$ cat src/rtl/config_ctrl_if.sv
// Command/response handshake bundle between a host and config_ctrl.
// The packet width is derived here so host and controller always agree on it.
interface config_ctrl_if #(
    parameter int CAW = 15,
    parameter int CDW = 21
);
    localparam int PW = 1 + CAW + CDW;

    logic                 cmd_valid;
    logic                 cmd_ready;
    logic [PW-1:0]        cmd_data;
    logic                 rsp_valid;
    logic                 rsp_ready;
    logic [CAW+CDW-1:0]   rsp_data;

    modport master (
        output cmd_valid, cmd_data, rsp_ready,
        input  cmd_ready, rsp_valid, rsp_data
    );

    modport slave (
        input  cmd_valid, cmd_data, rsp_ready,
        output cmd_ready, rsp_valid, rsp_data
    );
endinterface

$ cat src/rtl/config_ctrl.sv
// Single-outstanding command controller that turns host packets into
// one-cycle configurator write/read strobes and returns read responses.
module config_ctrl #(
    parameter int CDW = 21,
    parameter int CAW = 15
) (
    input  logic              clk,
    input  logic              rst_n,
    config_ctrl_if.slave      bus,
    output logic              config_we,
    output logic [CAW-1:0]    config_waddr,
    output logic [CDW-1:0]    config_wdata,
    output logic              config_re,
    output logic [CAW-1:0]    config_raddr,
    input  logic [CDW-1:0]    config_rdata,
    output logic              busy
);
    localparam int PW = 1 + CAW + CDW;

    typedef enum logic [2:0] {
        IDLE = 3'd0,
        WR   = 3'd1,
        RD   = 3'd2,
        CAP  = 3'd3,
        RSP  = 3'd4
    } state_t;

    state_t               state;
    state_t               next_state;
    logic                 accept;
    logic [CAW-1:0]       cmd_addr;
    logic [CDW-1:0]       cmd_wdata;
    logic [CAW+CDW-1:0]   rsp_q;

    assign accept = bus.cmd_ready && bus.cmd_valid;

    // NOTE: sequential state uses non-blocking assignments so every register
    // samples the pre-edge values, independent of process ordering.
    always_ff @(posedge clk or negedge rst_n) begin
        if (!rst_n) begin
            state <= IDLE;
        end else begin
            state <= next_state;
        end
    end

    // NOTE: next_state is defaulted before the case so no path through the
    // block leaves it unassigned, which would otherwise infer a latch.
    always_comb begin
        next_state = state;
        unique case (state)
            IDLE: if (bus.cmd_valid) next_state = bus.cmd_data[PW-1] ? WR : RD;
            WR:   next_state = IDLE;
            RD:   next_state = CAP;
            CAP:  next_state = RSP;
            RSP:  if (bus.rsp_ready) next_state = IDLE;
            default: next_state = IDLE;
        endcase
    end

    // Moore outputs: strobes and handshakes depend on state alone.
    always_comb begin
        bus.cmd_ready = 1'b0;
        bus.rsp_valid = 1'b0;
        config_we     = 1'b0;
        config_re     = 1'b0;
        busy          = 1'b1;
        unique case (state)
            IDLE: begin
                bus.cmd_ready = 1'b1;
                busy          = 1'b0;
            end
            WR:   config_we     = 1'b1;
            RD:   config_re     = 1'b1;
            CAP:  ;
            RSP:  bus.rsp_valid = 1'b1;
            default: ;
        endcase
    end

    // Both fields are captured on every accept; reads simply ignore the data.
    always_ff @(posedge clk or negedge rst_n) begin
        if (!rst_n) begin
            cmd_addr  <= '0;
            cmd_wdata <= '0;
        end else if (accept) begin
            cmd_addr  <= bus.cmd_data[PW-2:CDW];
            cmd_wdata <= bus.cmd_data[CDW-1:0];
        end
    end

    always_ff @(posedge clk or negedge rst_n) begin
        if (!rst_n) begin
            rsp_q <= '0;
        end else if (state == CAP) begin
            rsp_q <= {cmd_addr, config_rdata};
        end
    end

    assign config_waddr = cmd_addr;
    assign config_raddr = cmd_addr;
    assign config_wdata = cmd_wdata;
    assign bus.rsp_data = rsp_q;

    a_strobes_exclusive : assert property (
        @(posedge clk) disable iff (!rst_n) !(config_we && config_re));

    a_rsp_held : assert property (
        @(posedge clk) disable iff (!rst_n)
        (bus.rsp_valid && !bus.rsp_ready) |=> (bus.rsp_valid && $stable(bus.rsp_data)));

    a_we_single : assert property (
        @(posedge clk) disable iff (!rst_n) config_we |=> !config_we);
endmodule

$ cat src/flat_wrapper.sv
// flat-port wrapper written by rule: the top's interface ports become plain ports
module config_ctrl_flat 
#(
    parameter int CDW = 21,
    parameter int CAW = 15
)
  (clk, rst_n, config_we, config_waddr, config_wdata, config_re, config_raddr, config_rdata, busy, bus_cmd_valid, bus_cmd_data, bus_rsp_ready, bus_cmd_ready, bus_rsp_valid, bus_rsp_data);
  config_ctrl_if #(.CAW(CAW), .CDW(CDW)) bus_i ();
  input  logic clk;
  input  logic rst_n;
  output logic config_we;
  output logic [CAW-1:0] config_waddr;
  output logic [CDW-1:0] config_wdata;
  output logic config_re;
  output logic [CAW-1:0] config_raddr;
  input  logic [CDW-1:0] config_rdata;
  output logic busy;
  input wire logic [$bits(bus_i.cmd_valid)-1:0] bus_cmd_valid;
  input wire logic [$bits(bus_i.cmd_data)-1:0] bus_cmd_data;
  input wire logic [$bits(bus_i.rsp_ready)-1:0] bus_rsp_ready;
  output wire logic [$bits(bus_i.cmd_ready)-1:0] bus_cmd_ready;
  output wire logic [$bits(bus_i.rsp_valid)-1:0] bus_rsp_valid;
  output wire logic [$bits(bus_i.rsp_data)-1:0] bus_rsp_data;
  assign bus_i.cmd_valid = bus_cmd_valid;
  assign bus_i.cmd_data = bus_cmd_data;
  assign bus_i.rsp_ready = bus_rsp_ready;
  assign bus_cmd_ready = bus_i.cmd_ready;
  assign bus_rsp_valid = bus_i.rsp_valid;
  assign bus_rsp_data = bus_i.rsp_data;
  config_ctrl #(.CDW(CDW), .CAW(CAW)) u_core (.clk(clk), .rst_n(rst_n), .bus(bus_i), .config_we(config_we), .config_waddr(config_waddr), .config_wdata(config_wdata), .config_re(config_re), .config_raddr(config_raddr), .config_rdata(config_rdata), .busy(busy));
endmodule
$ cat config.mk
export PLATFORM = asap7
export DESIGN_NAME = config_ctrl_flat
export DESIGN_NICKNAME = d
export VERILOG_FILES = /design/src/rtl/config_ctrl_if.sv /design/src/rtl/config_ctrl.sv /design/src/flat_wrapper.sv
export SDC_FILE = /design/constraint.sdc
export NUM_CORES = 1
export LEC_CHECK = 0
export BUFFER_PORTS_ARGS = -buffer_cell BUFx4_ASAP7_75t_R
export CAP_MARGIN = 40
export CORE_ASPECT_RATIO = 1.75
export CORE_MARGIN = 0.75
export CORE_UTILIZATION = 45
export CORNER = BC
export DETAILED_ROUTE_END_ITERATION = 16
export PLACE_DENSITY = 0.73
export SYNTH_ARGS = -nofsm -noshare
export SYNTH_HDL_FRONTEND = slang
export SYNTH_SLANG_ARGS = --single-unit
$ cat constraint.sdc
# times in ps, capacitances in fF
create_clock -name clk -period 130 [get_ports clk]
set_input_delay 6.5 -clock clk [delete_from_list [all_inputs] [get_ports clk]]
set_output_delay 6.5 -clock clk [all_outputs]
set_load 1 [all_outputs]
-- Word level (Yosys, flattened, before mapping)
Cells that the tools add are included.
- output and inout bits: 92
- flip-flop bits (word level): 75
- bits of input ports: 62
- reduce and logical (&&, ||, !) cells: 3
- equal/unequal tests: 6
- multiplexer cells: 9
- operators with widths (operator ; number):
    case mux 3 bit (4 select lines) ; 1
    == test 3 x 2 -> 1 bit, second input constant ; 2
    two-way mux 3 bit ; 2
    two-way mux 1 bit ; 5
    != test 2 bit, second input constant ; 2
    == test 3 x 1 -> 1 bit, second input constant ; 1
    == test 3 bit, second input constant ; 1
    zero test 3 bit ; 1
    two-way mux 2 bit ; 1
    AND reduction 2 bit ; 1
    logical AND 1 bit ; 1

-- Longest topological paths before layout
Gate-level depths: netlist of run 1.
- depth after elaboration: 3
- depth in mapped cells: 5
- depth with buffers taken out: 3

-- Worst setup path before layout of run 1
OpenSTA, ideal clock, no wires.
- path kind: register to register
- start: reg u_core.state[0]
- end: reg u_core.rsp_q[21] (netlist: u_core.bus.rsp_data[21])
- path slack: -16.7 ps
- arrival time: 132.0 ps
- stages on the path, launching flop included: 5
- setup time: 14.6 ps
- clock period less this slack: 146.7 ps
- required time: 115.4 ps
- path buffers: 1
- cells stage by stage: DFFASRHQNx1 -> INVx1 -> AND3x2 -> BUFx3 -> OA21x2
- longest elaborated chain between the ends: 1
- ends and longest elaborated chain (what ; RTL line ; text):
    from (decl) ; config_ctrl.sv:28 ; state_t state;
    from (signal assigned) ; config_ctrl.sv:43 ; state <= next_state;
    == test 3 x 2 -> 1 bit ; config_ctrl.sv:95 ; end else if (state == CAP) begin
    to (signal assigned) ; config_ctrl.sv:96 ; rsp_q <= {cmd_addr, config_rdata};
    to (decl) ; config_ctrl.sv:33 ; logic [CAW+CDW-1:0] rsp_q;
No other way between the ends.
A chain may end at the register's enable or synchronous reset.

-- Worst setup path in the final report of run 1
- start: reg u_core.state[2]
- end: out bus_rsp_valid
- longest elaborated chain between the ends: 2
- ends and longest elaborated chain (what ; RTL line ; text):
    == test 3 bit ; config_ctrl.sv:68 ; unique case (state)
    two-way mux 1 bit ; config_ctrl.sv:68 ;
    to (decl) ; flat_wrapper.sv:22 ; output wire logic [$bits(bus_i.rsp_valid)-1:0] bus_rsp_valid;
No other way between the ends.

==> key figures, run 1 <==
Run status
  – Outcome: finished with violations
  – Failing checks: negative setup slack

STA
  – Worst setup margin: -42.6 ps
  – Least-Margin Pin Slew: around 94 ps
  – Fin. Hold Viols: 0
  – Final Cycle Share: 133%
  – Rel. slew slack: 70.6%
  – Fin. max-slew vios: 0
  – Peak Freq: 5790 MHz
  – Hold_ws: roughly 1.9 ps
  – Final setup viols: between 90 and 100
  – Unrepaired setup endpoints after global routing: yes
  – Crit path time final: 173 ps
  – Clock Skews: about 3 ps

Yosys
  – Ys async rst share: 100%
  – Synth top cells by count: INVx1 (77), DFFASRHQNx1 (75), NOR2x1 (36), AO21x2 (34)
  – Dominant cell type by area after synthesis: DFFASRHQNx1
  – Synth warn: 1
  – Seq cells post-synth: between 70 and 80
  – Mapped Area: between 50 and 60 sq um
  – Sequential share of the synthesized area: about 56%
  – Most used DFF post-synth: DFFASRHQNx1
  – Top-area cell type share of the netlist area: a little under three fifths
  – Synth top area cells: DFFASRHQNx1 (56%), AO21x2 (6.8%), INVx1 (6.6%)
  – Synthesized netlist cell count: about 350
  – Count leader, synth: INVx1
  – Syn_area_per_cell: 0.146 sq um
  – Synth unique cells: 17

Layout
  – Fillers: 376
  – Nets: between 800 and 900
  – Ant diodes: 0
  – Final Cell Area: 96.8 sq um
  – Layout cell share with drive strength beyond 1: between 60% and 70%
  – P&R area growth vs syn: 90.8%
  – Utilization after layout: 88.0%
  – Layout Cells excl Fill: just under 900

Clock network
  – CTS tree: done
  – Insertion delay to the later sink of the worst-skew pair: around 46 ps
  – Clock sinks: 75
  – Clock-pin transition on the worst setup and hold timing paths: around 18 ps
  – Maximum clock insertion buffer count: 2
  – H-tree depth: 3
  – Clock Tree Root: BUFx4
  – Num CTS Buffers: 9

Place
  – PortBufs: approximately 150
  – Global placement routability congestion: 0.563
  – Cell Area, Placed: between 70 and 80 sq um
  – DP Cell Count: 659
  – Pre-CTS WS: -14.3 ps
  – HPWL after DPL: between 800 and 900 um

Detailed routing
  – Wirelength per Cell: about 2.0 um
  – Drt pass-1 iters: 2
  – Initial DRC Count: 54
  – Vias: roughly 5200
  – Routed WL: 1.75 mm
  – DRT antenna net count: 0
  – DRC Markers: 0
  – Via density: between 5 and 6

Worst setup path
  – Critical path type: flop to output port
  – Crit-path max FO: 6
  – Crit start category: flop
  – Critical-path cell list: BUFx6f, BUFx6f, INVx5, AND3x4, BUFx6f
  – Worst path bufs/invs: 4
  – CP endpoint kind: output port
  – Crit-path leading delay family: buffers and inverters
  – Worst EP required: about 120 ps
  – Reg-to-reg endpoint: u_core.bus.rsp_data[2]
  – Crit path DAT: ~170 ps
  – Start of the worst register-to-register path: u_core.state[2]
  – Worst R2R Setup Slack: -41 ps
  – Crit path largest cell delay: approximately 47 ps
  – Critical path's most frequent cell: BUFx6f
  – Slowest CP cell: DFFASRHQNx1
  – R2R depth: 7

Die
  – Initial core utilization: between 40 and 50%
  – Die Height: about 16 um
  – Die Span X: 9.53 um
  – Num ports: between 150 and 200
  – Core ar.: around 110 sq um
  – FP Rows: ~50
  – Die area: 148 sq um

Power and ir drop
  – Max VDD drop: around 19000 uV
  – PwrDens: between 60000 and 70000 nW/um^2
  – Lkg Pwr: around 0.056 uW

GRT
  – Total congestion overflow: 0
  – First-pass GRT wire length: ~2.3 mm
  – GRT Total Usage: around 12%
  – Largest net degree at the start of global routing: 28
  – Vias in the first global route: ~4900

Worst hold path
  – Path category of the worst min-delay check: input pin to flop
  – Worst hold path endpoint: u_core.config_wdata[2]
  – Hold Path Origin: bus_cmd_data[2]
  – Hold path depth: 4

Job
  – Max-cap viol count: 0
-- cell families after synthesis --
group	after synthesis	share of synthesized area [%]
compound gates	75	14.3
flops	75	56.1
simple gates	81	15.1
other cells	1	0.0862
buf+inv	116	14.5
-- tightest hold or removal path, cell delays in order --
cell	delay (ps)
BUFx2	11
BUFx4	17
BUFx2	12
AO21x2	15
-- routing by layer --
| layer | share of wire (%) | wire length [um] | GRT usage [%] |
|---|---|---|---|
| M7 | 0 | 0 | 0 |
| M6 | 0 | 0 | 0 |
| M5 | 3.4 | 60 | 3.84 |
| M4 | 11 | 192 | 4.11 |
| M3 | 58 | 1010 | 29.2 |
| M2 | 28 | 487 | 22.2 |
-- placed cells by master (no fill, tap or decap), drive strengths merged --
master,instances
OA21,15
OR4,15
TIEHI,75
DFFASRHQN,75
BUF,398
OR3,1
INV,80
AO21,60
AND4,22
AND3,8
NOR2,36
-- worst max-delay path by stage --
stage | to | cells after the start | startpoint | slack (ps)
2_1_floorplan | u_core.config_raddr[0] | 5 | u_core.state[0] | -13
3_3_place_gp | u_core.bus.rsp_data[10] | 5 | u_core.state[1] | -12
3_5_place_dp | u_core.bus.rsp_data[2] | 5 | u_core.state[1] | -14
4_1_cts | config_re | 4 | u_core.state[0] | -44
5_1_grt | config_we | 5 | u_core.state[0] | -48
6_report | bus_rsp_valid | 5 | u_core.state[2] | -43
-- what timing repair did --
action / 4_1_cts / 5_1_grt
gates resized for setup: 136 / 82
hold buffers: 123 / 8
setup endpoints to repair: 111 / 131
pin swaps: 12 / 15
hold endpoints to repair: 134 / 8
gates cloned: 15 / 1
setup buffers: 43 / 32
-- power breakdown --
part / switching, uW / internal, uW
registers: 243 / 1470
clock network: 289 / 236
logic: 1710 / 2730
total: 2240 / 4440
-- metrics by stage --
step | power, uW | setup TNS [ps]
3_5_place_dp | 4540 | -822
2_1_floorplan | 3500 | -575
4_1_cts | 6020 | -2186
3_3_place_gp | 4500 | -731
5_1_grt | 6840 | -2780
6_report | 6680 | -2467
-- flip-flops by register name, summed over array words and instances (netlist names) --
signal               count
u_core.bus.rsp_data     36
u_core.config_wdata     21
u_core.config_raddr     15
u_core.state             3
-- cell type report --
type	instances	area (sq um)	share of cell area, %
Clock inverter	2	0.160	0.166
Clock buffer	11	1.22	1.27
Inverter	78	3.78	3.90
Multi-Input combinational cell	157	17.2	17.7
Timing Repair Buffer	387	39.8	41.1
Tie cell	75	3.28	3.39
Tap cell	102	2.97	3.07
Sequential cell	75	28.4	29.4
(Power assumes the default switching activity.)
==> run 2, diff against run 1 <==
Settings changed: HOLD_SLACK_MARGIN from default to 6.0.
==> run 2 against run 1 <==
- the flow still finishes with violations (negative setup slack)
- worst hold slack gained 6.1 ps
- via count grew 5.5%
- sequential cell count stayed put
- largest power group unchanged
==> key figures, run 2 (synthesized netlist as in run 1, its figures left out) <==
Detailed routing
  – Initial DRC Count: 101
  – Drt pass-1 iters: 4
  – Wirelength per Cell: between 1.5 and 2 um
  – Routed WL: between 1.5 and 2 mm
  – DRC Markers: 0
  – Via density: 5.98
  – DRT antenna net count: 0
  – Vias: around 5500

Run status
  – Failing checks: negative setup slack
  – Outcome: finished with violations

Worst setup path
  – CP endpoint kind: output port
  – Crit path DAT: around 170 ps
  – Crit start category: flop
  – Worst EP required: ~120 ps
  – Critical path type: flop to output port
  – Worst R2R Setup Slack: -42 ps
  – Crit-path max FO: 5

STA
  – Unrepaired setup endpoints after global routing: yes
  – Worst setup margin: -47.5 ps
  – Crit path time final: ~180 ps
  – Final Cycle Share: 137%
  – Fin. Hold Viols: 0
  – Fin. max-slew vios: 0
  – Clock Skews: 2.65 ps
  – Setup_tns: -2562 ps
  – Rel. slew slack: about two thirds
  – Least-Margin Pin Slew: 101 ps
  – Final setup viols: 96
  – Peak Freq: roughly 5600 MHz

Layout
  – Layout cell share with drive strength beyond 1: between 60% and 70%
  – Most frequent cells in the layout: BUFx2 (163), BUFx4 (115), DFFASRHQNx1 (75), TIEHIx1 (75), BUFx6f (71)
  – Nets: slightly below 900
  – Max FFs per register: 36
  – Commonest non-fill, non-tap cell in the layout: BUFx2
  – Final Cell Area: 99.0 sq um
  – Fillers: roughly 320
  – P&R area growth vs syn: 95.2%
  – Utilization after layout: 90.0%
  – Ant diodes: 0

GRT
  – Largest net degree at the start of global routing: 28
  – Total congestion overflow: 0
  – First-pass GRT wire length: 2.44 mm
  – Vias in the first global route: ~5000
  – GRT Total Usage: 13.2%

Die
  – Initial core utilization: between 40% and 50%
  – Num ports: roughly 150
  – Die Height: 15.5 um
  – FP Rows: 51
  – Die Span X: about 9.5 um
  – Core ar.: between 100 and 150 sq um
  – Die area: ~150 sq um

Power and ir drop
  – Lkg Pwr: roughly 0.057 uW
  – Max VDD drop: ~18000 uV
  – PwrDens: a little under 70000 nW/um^2

Clock network
  – Num CTS Buffers: 9
  – CTS tree: done
  – Clock-pin transition on the worst setup and hold timing paths: 17 ps
  – Clock Tree Root: BUFx4
  – Clock sinks: between 70 and 80
  – Maximum clock insertion buffer count: 2
  – H-tree depth: 3
  – Insertion delay to the later sink of the worst-skew pair: around 47 ps

Place
  – Cell Area, Placed: between 70 and 80 sq um
  – HPWL after DPL: approximately 850 um
  – Global placement routability congestion: 0.563
  – PortBufs: 153

Job
  – Max-cap viol count: 0

Worst hold path
  – Path category of the worst min-delay check: input pin to async pin
==> run 2: final timing paths <==
| kind | from | to | depth (start not counted) |
|---|---|---|---|
| min reg2reg | u_core.bus.rsp_data[17] | u_core.bus.rsp_data[17] | 2 |
| max reg2reg | u_core.state[2] | u_core.bus.rsp_data[11] | 7 |
| max in group asynchronous | rst_n | u_core.bus.rsp_data[28] | 6 |
| min | rst_n | u_core.bus.rsp_data[33] | 5 |
| min in group clk | config_rdata[17] | u_core.bus.rsp_data[17] | 5 |
| max | u_core.state[0] | config_we | 5 |
==> run 2: timing repair <==
action / in CTS / in global routing
hold buffers: 147 / 14
pin swaps: 12 / 17
gates resized for setup: 136 / 80
endpoints found under the hold margin: 135 / 14
cloned: 15 / 2
setup endpoints to repair: 111 / 132
setup buffers: 43 / 35
==> run 2: final cells by class <==
| type | instances | area, sq um | share of cell area, % |
|---|---|---|---|
| tap | 102 | 2.97 | 3.00 |
| inverter | 78 | 3.78 | 3.81 |
| sequential | 75 | 28.4 | 28.7 |
| tie | 75 | 3.28 | 3.31 |
| clock buffer | 11 | 1.22 | 1.24 |
| multi-input combinational | 157 | 16.9 | 17.1 |
| clock inverter | 2 | 0.160 | 0.162 |
| timing repair buffer | 419 | 42.2 | 42.6 |
==> run 2: critical path, cell delays in order, from the launching register on <==
cell and delay, ps:
DFFASRHQNx1 47, BUFx3 23, INVx3 8, BUFx6f 12, AND3x1 20, BUFx4f 14
==> run 2: routing by layer <==
layer  routed length [um]  vias to the layer above  GRT usage [%]  share of wire [%]
M4                    213                       97           4.31                 12
M6                      0                        0              0                  0
M7                      0                        -              0                  0
M5                     81                        0           4.25                4.4
M3                   1020                      542           30.7                 56
M2                    513                     2909           24.2                 28
M1                      -                     1945              -                  -
==> run 2: stage by stage <==
stage / std cells / setup WS, ps / power, uW / hold slack (ps)
floorplan: 422 / -12.7 / 3500 / -10.4
global placement: 659 / -12.3 / 4500 / 17.1
detailed placement: 659 / -14.3 / 4540 / 17.1
CTS: 877 / -43.6 / 6030 / 1.90
global route: 919 / -51.2 / 6880 / 8.65
finish: 919 / -47.5 / 6720 / 7.94
==> run 2: where the power goes <==
group | switching, uW | leakage, uW | total, uW | internal (uW)
Combinational | 1710 | 0.0473 | 4470 | 2760
Sequential | 247 | 0.00863 | 1720 | 1470
Clock | 295 | 0.00107 | 530 | 236
==> run 3, diff against run 2 <==
Settings changed: PLACE_DENSITY 0.73 to 0.77.
==> run 3 against run 2 <==
- the run still ends with negative setup slack unresolved
- critical path depth unchanged
- combinational power about the same
- cell area shrank 0.57%
==> key figures, run 3 (synthesized netlist as in run 1, its figures left out) <==
Layout
  – Most frequent cells in the layout: BUFx2 (163), BUFx4 (109), DFFASRHQNx1 (75), TIEHIx1 (75), INVx1 (59)
  – Ant diodes: 0
  – Layout cell share with drive strength beyond 1: between 60% and 70%
  – Commonest non-fill, non-tap cell in the layout: BUFx2
  – Max FFs per register: 36
  – Nets: 869
  – Layout Cells excl Fill: between 900 and 1000
  – P&R area growth vs syn: 94.1%

STA
  – Peak Freq: around 5600 MHz
  – Worst setup margin: -49.0 ps
  – Fin. max-slew vios: 0
  – Unrepaired setup endpoints after global routing: yes
  – Setup_tns: -2527 ps
  – Clock Skews: roughly 4.4 ps
  – Final setup viols: ~110
  – Rel. slew slack: 71.7%
  – Crit path time final: between 150 and 200 ps
  – Least-Margin Pin Slew: a little over 90 ps
  – Final Cycle Share: 138%
  – Fin. Hold Viols: 0

Place
  – PortBufs: 153
  – Global placement routability congestion: approximately 0.56
  – HPWL after DPL: about 900 um
  – DP Cell Count: approximately 660
  – Pre-CTS WS: -15.0 ps

Worst hold path
  – Worst hold path endpoint: u_core.bus.rsp_data[13]
  – Path category of the worst min-delay check: input pin to flop
  – Hold path depth: 5
  – Hold Path Origin: config_rdata[13]

Die
  – Die area: roughly 150 sq um
  – Core ar.: approximately 110 sq um
  – FP Rows: between 50 and 60
  – Die Height: 15.5 um
  – Die Span X: between 9 and 10 um
  – Initial core utilization: a little under half
  – Num ports: ~150

Power and ir drop
  – Max VDD drop: around 18000 uV
  – PwrDens: slightly below 70000 nW/um^2
  – Lkg Pwr: 0.0559 uW

Clock network
  – Maximum clock insertion buffer count: 2
  – Insertion delay to the later sink of the worst-skew pair: between 40 and 50 ps
  – CTS tree: done
  – Clock Tree Root: BUFx4
  – H-tree depth: 3
  – Clock sinks: 75
  – Num CTS Buffers: 9
  – Clock-pin transition on the worst setup and hold timing paths: ~19 ps

GRT
  – Vias in the first global route: 5314
  – GR Util M4: 4.48%
  – Gr busiest metal: M3
  – M2 GRT Util: a little over a quarter
  – M3 usage: roughly a third
  – Total congestion overflow: 0
  – GRT Total Usage: between 10 and 15%
  – First-pass GRT wire length: 2.67 mm
  – Largest net degree at the start of global routing: 27

Worst setup path
  – Worst R2R Setup Slack: -41 ps
  – Start of the worst register-to-register path: u_core.state[0]
  – Critical path type: flop to output port
  – Crit path largest cell delay: 48 ps
  – Critical-path cell list: BUFx3, BUFx6f, AND3x4, INVx2, BUFx6f
  – Reg-to-reg endpoint: u_core.bus.rsp_data[10]
  – Crit-path max FO: 4
  – Crit path DAT: between 150 and 200 ps
  – CP endpoint kind: output port
  – Crit-path leading delay family: buffers and inverters
  – Critical path's most frequent cell: BUFx6f
  – Slowest CP cell: DFFASRHQNx1
  – Worst path bufs/invs: 4
  – Worst EP required: ~120 ps
  – R2R depth: 6
  – Crit start category: flop

Detailed routing
  – M2 wire length: roughly 570 um
  – Vias: between 5000 and 6000
  – DRC Markers: 0
  – WL M4: ~280 um
  – Routed WL: between 2 and 2.5 mm
  – Drt pass-1 iters: 4
  – Via density: 6.27
  – M3 wire len: 1.12 mm
  – DRT antenna net count: 0
  – Initial DRC Count: roughly 120
  – Wirelength per Cell: 2.26 um

Run status
  – Failing checks: negative setup slack
  – Outcome: finished with violations

Job
  – Max-cap viol count: 0
## run 3: cell count changes in the layout (fill, tap and decap cells not counted), sizes merged
| cell | change |
|---|---|
| BUF | -7 |
## run 3: area by class of cell
| type | count | area (sq um) |
|---|---|---|
| Timing Repair Buffer | 411 | 41.2 |
| Sequential cell | 75 | 28.4 |
| Multi-Input combinational cell | 157 | 17.4 |
| Fill cell | 308 | 11.6 |
| Inverter | 78 | 3.78 |
| Tie cell | 75 | 3.28 |
| Tap cell | 102 | 2.97 |
| Clock buffer | 12 | 1.30 |
| Clock inverter | 2 | 0.146 |
## run 3: timing repair
action                                  4_1_cts  5_1_grt
hold buffers                                147       14
endpoints found under the setup margin      112      133
gates resized for setup                     133       74
gates cloned                                 12        0
pin swaps                                    27       24
hold endpoints to repair                    135       14
setup buffers                                41       27
## run 3: worst max path at each step
| stage | slack [ps] | to | cells past startpoint | startpoint |
|---|---|---|---|---|
| after floorplan | -13 | u_core.config_raddr[0] | 5 | u_core.state[0] |
| after global placement | -14 | u_core.config_raddr[0] | 3 | u_core.state[1] |
| after detailed placement | -15 | u_core.config_raddr[3] | 3 | u_core.state[1] |
| after CTS | -40 | busy | 5 | u_core.state[1] |
| after global routing | -52 | busy | 5 | u_core.state[1] |
| final | -49 | busy | 5 | u_core.state[1] |
## run 3: report_power, final
group | leakage, uW | internal (uW) | switching (uW)
Combinational | 0.0462 | 2700 | 1780
Sequential | 0.00863 | 1470 | 265
Clock | 0.00110 | 245 | 306
## run 3: routing by layer
layer / up-vias / part of all wire (%)
M7: - / 0
M2: 3006 / 27
M5: 0 / 4.8
M1: 1930 / -
M6: 0 / 0
M3: 672 / 54
M4: 111 / 14
## run 3: stage by stage
stage	hold WS, ps	cell area (sq um)	power [uW]	utilization, %
final	9.95	98.4	6770	89.5
after global routing	9.00	98.4	6900	89.5
after CTS	1.56	92.9	6060	84.4
after detailed placement	17.7	71.5	4540	65.0
after global placement	17.8	71.5	4500	65.0
after floorplan	-10.4	54.6	3500	-
## run 3: worst register-to-register path: stages (launching register included)
cell,delay (ps)
DFFASRHQNx1,51
BUFx6f,22
BUFx6f,14
BUFx6f,12
OR3x2,29
BUFx6f,19
AO21x1,17
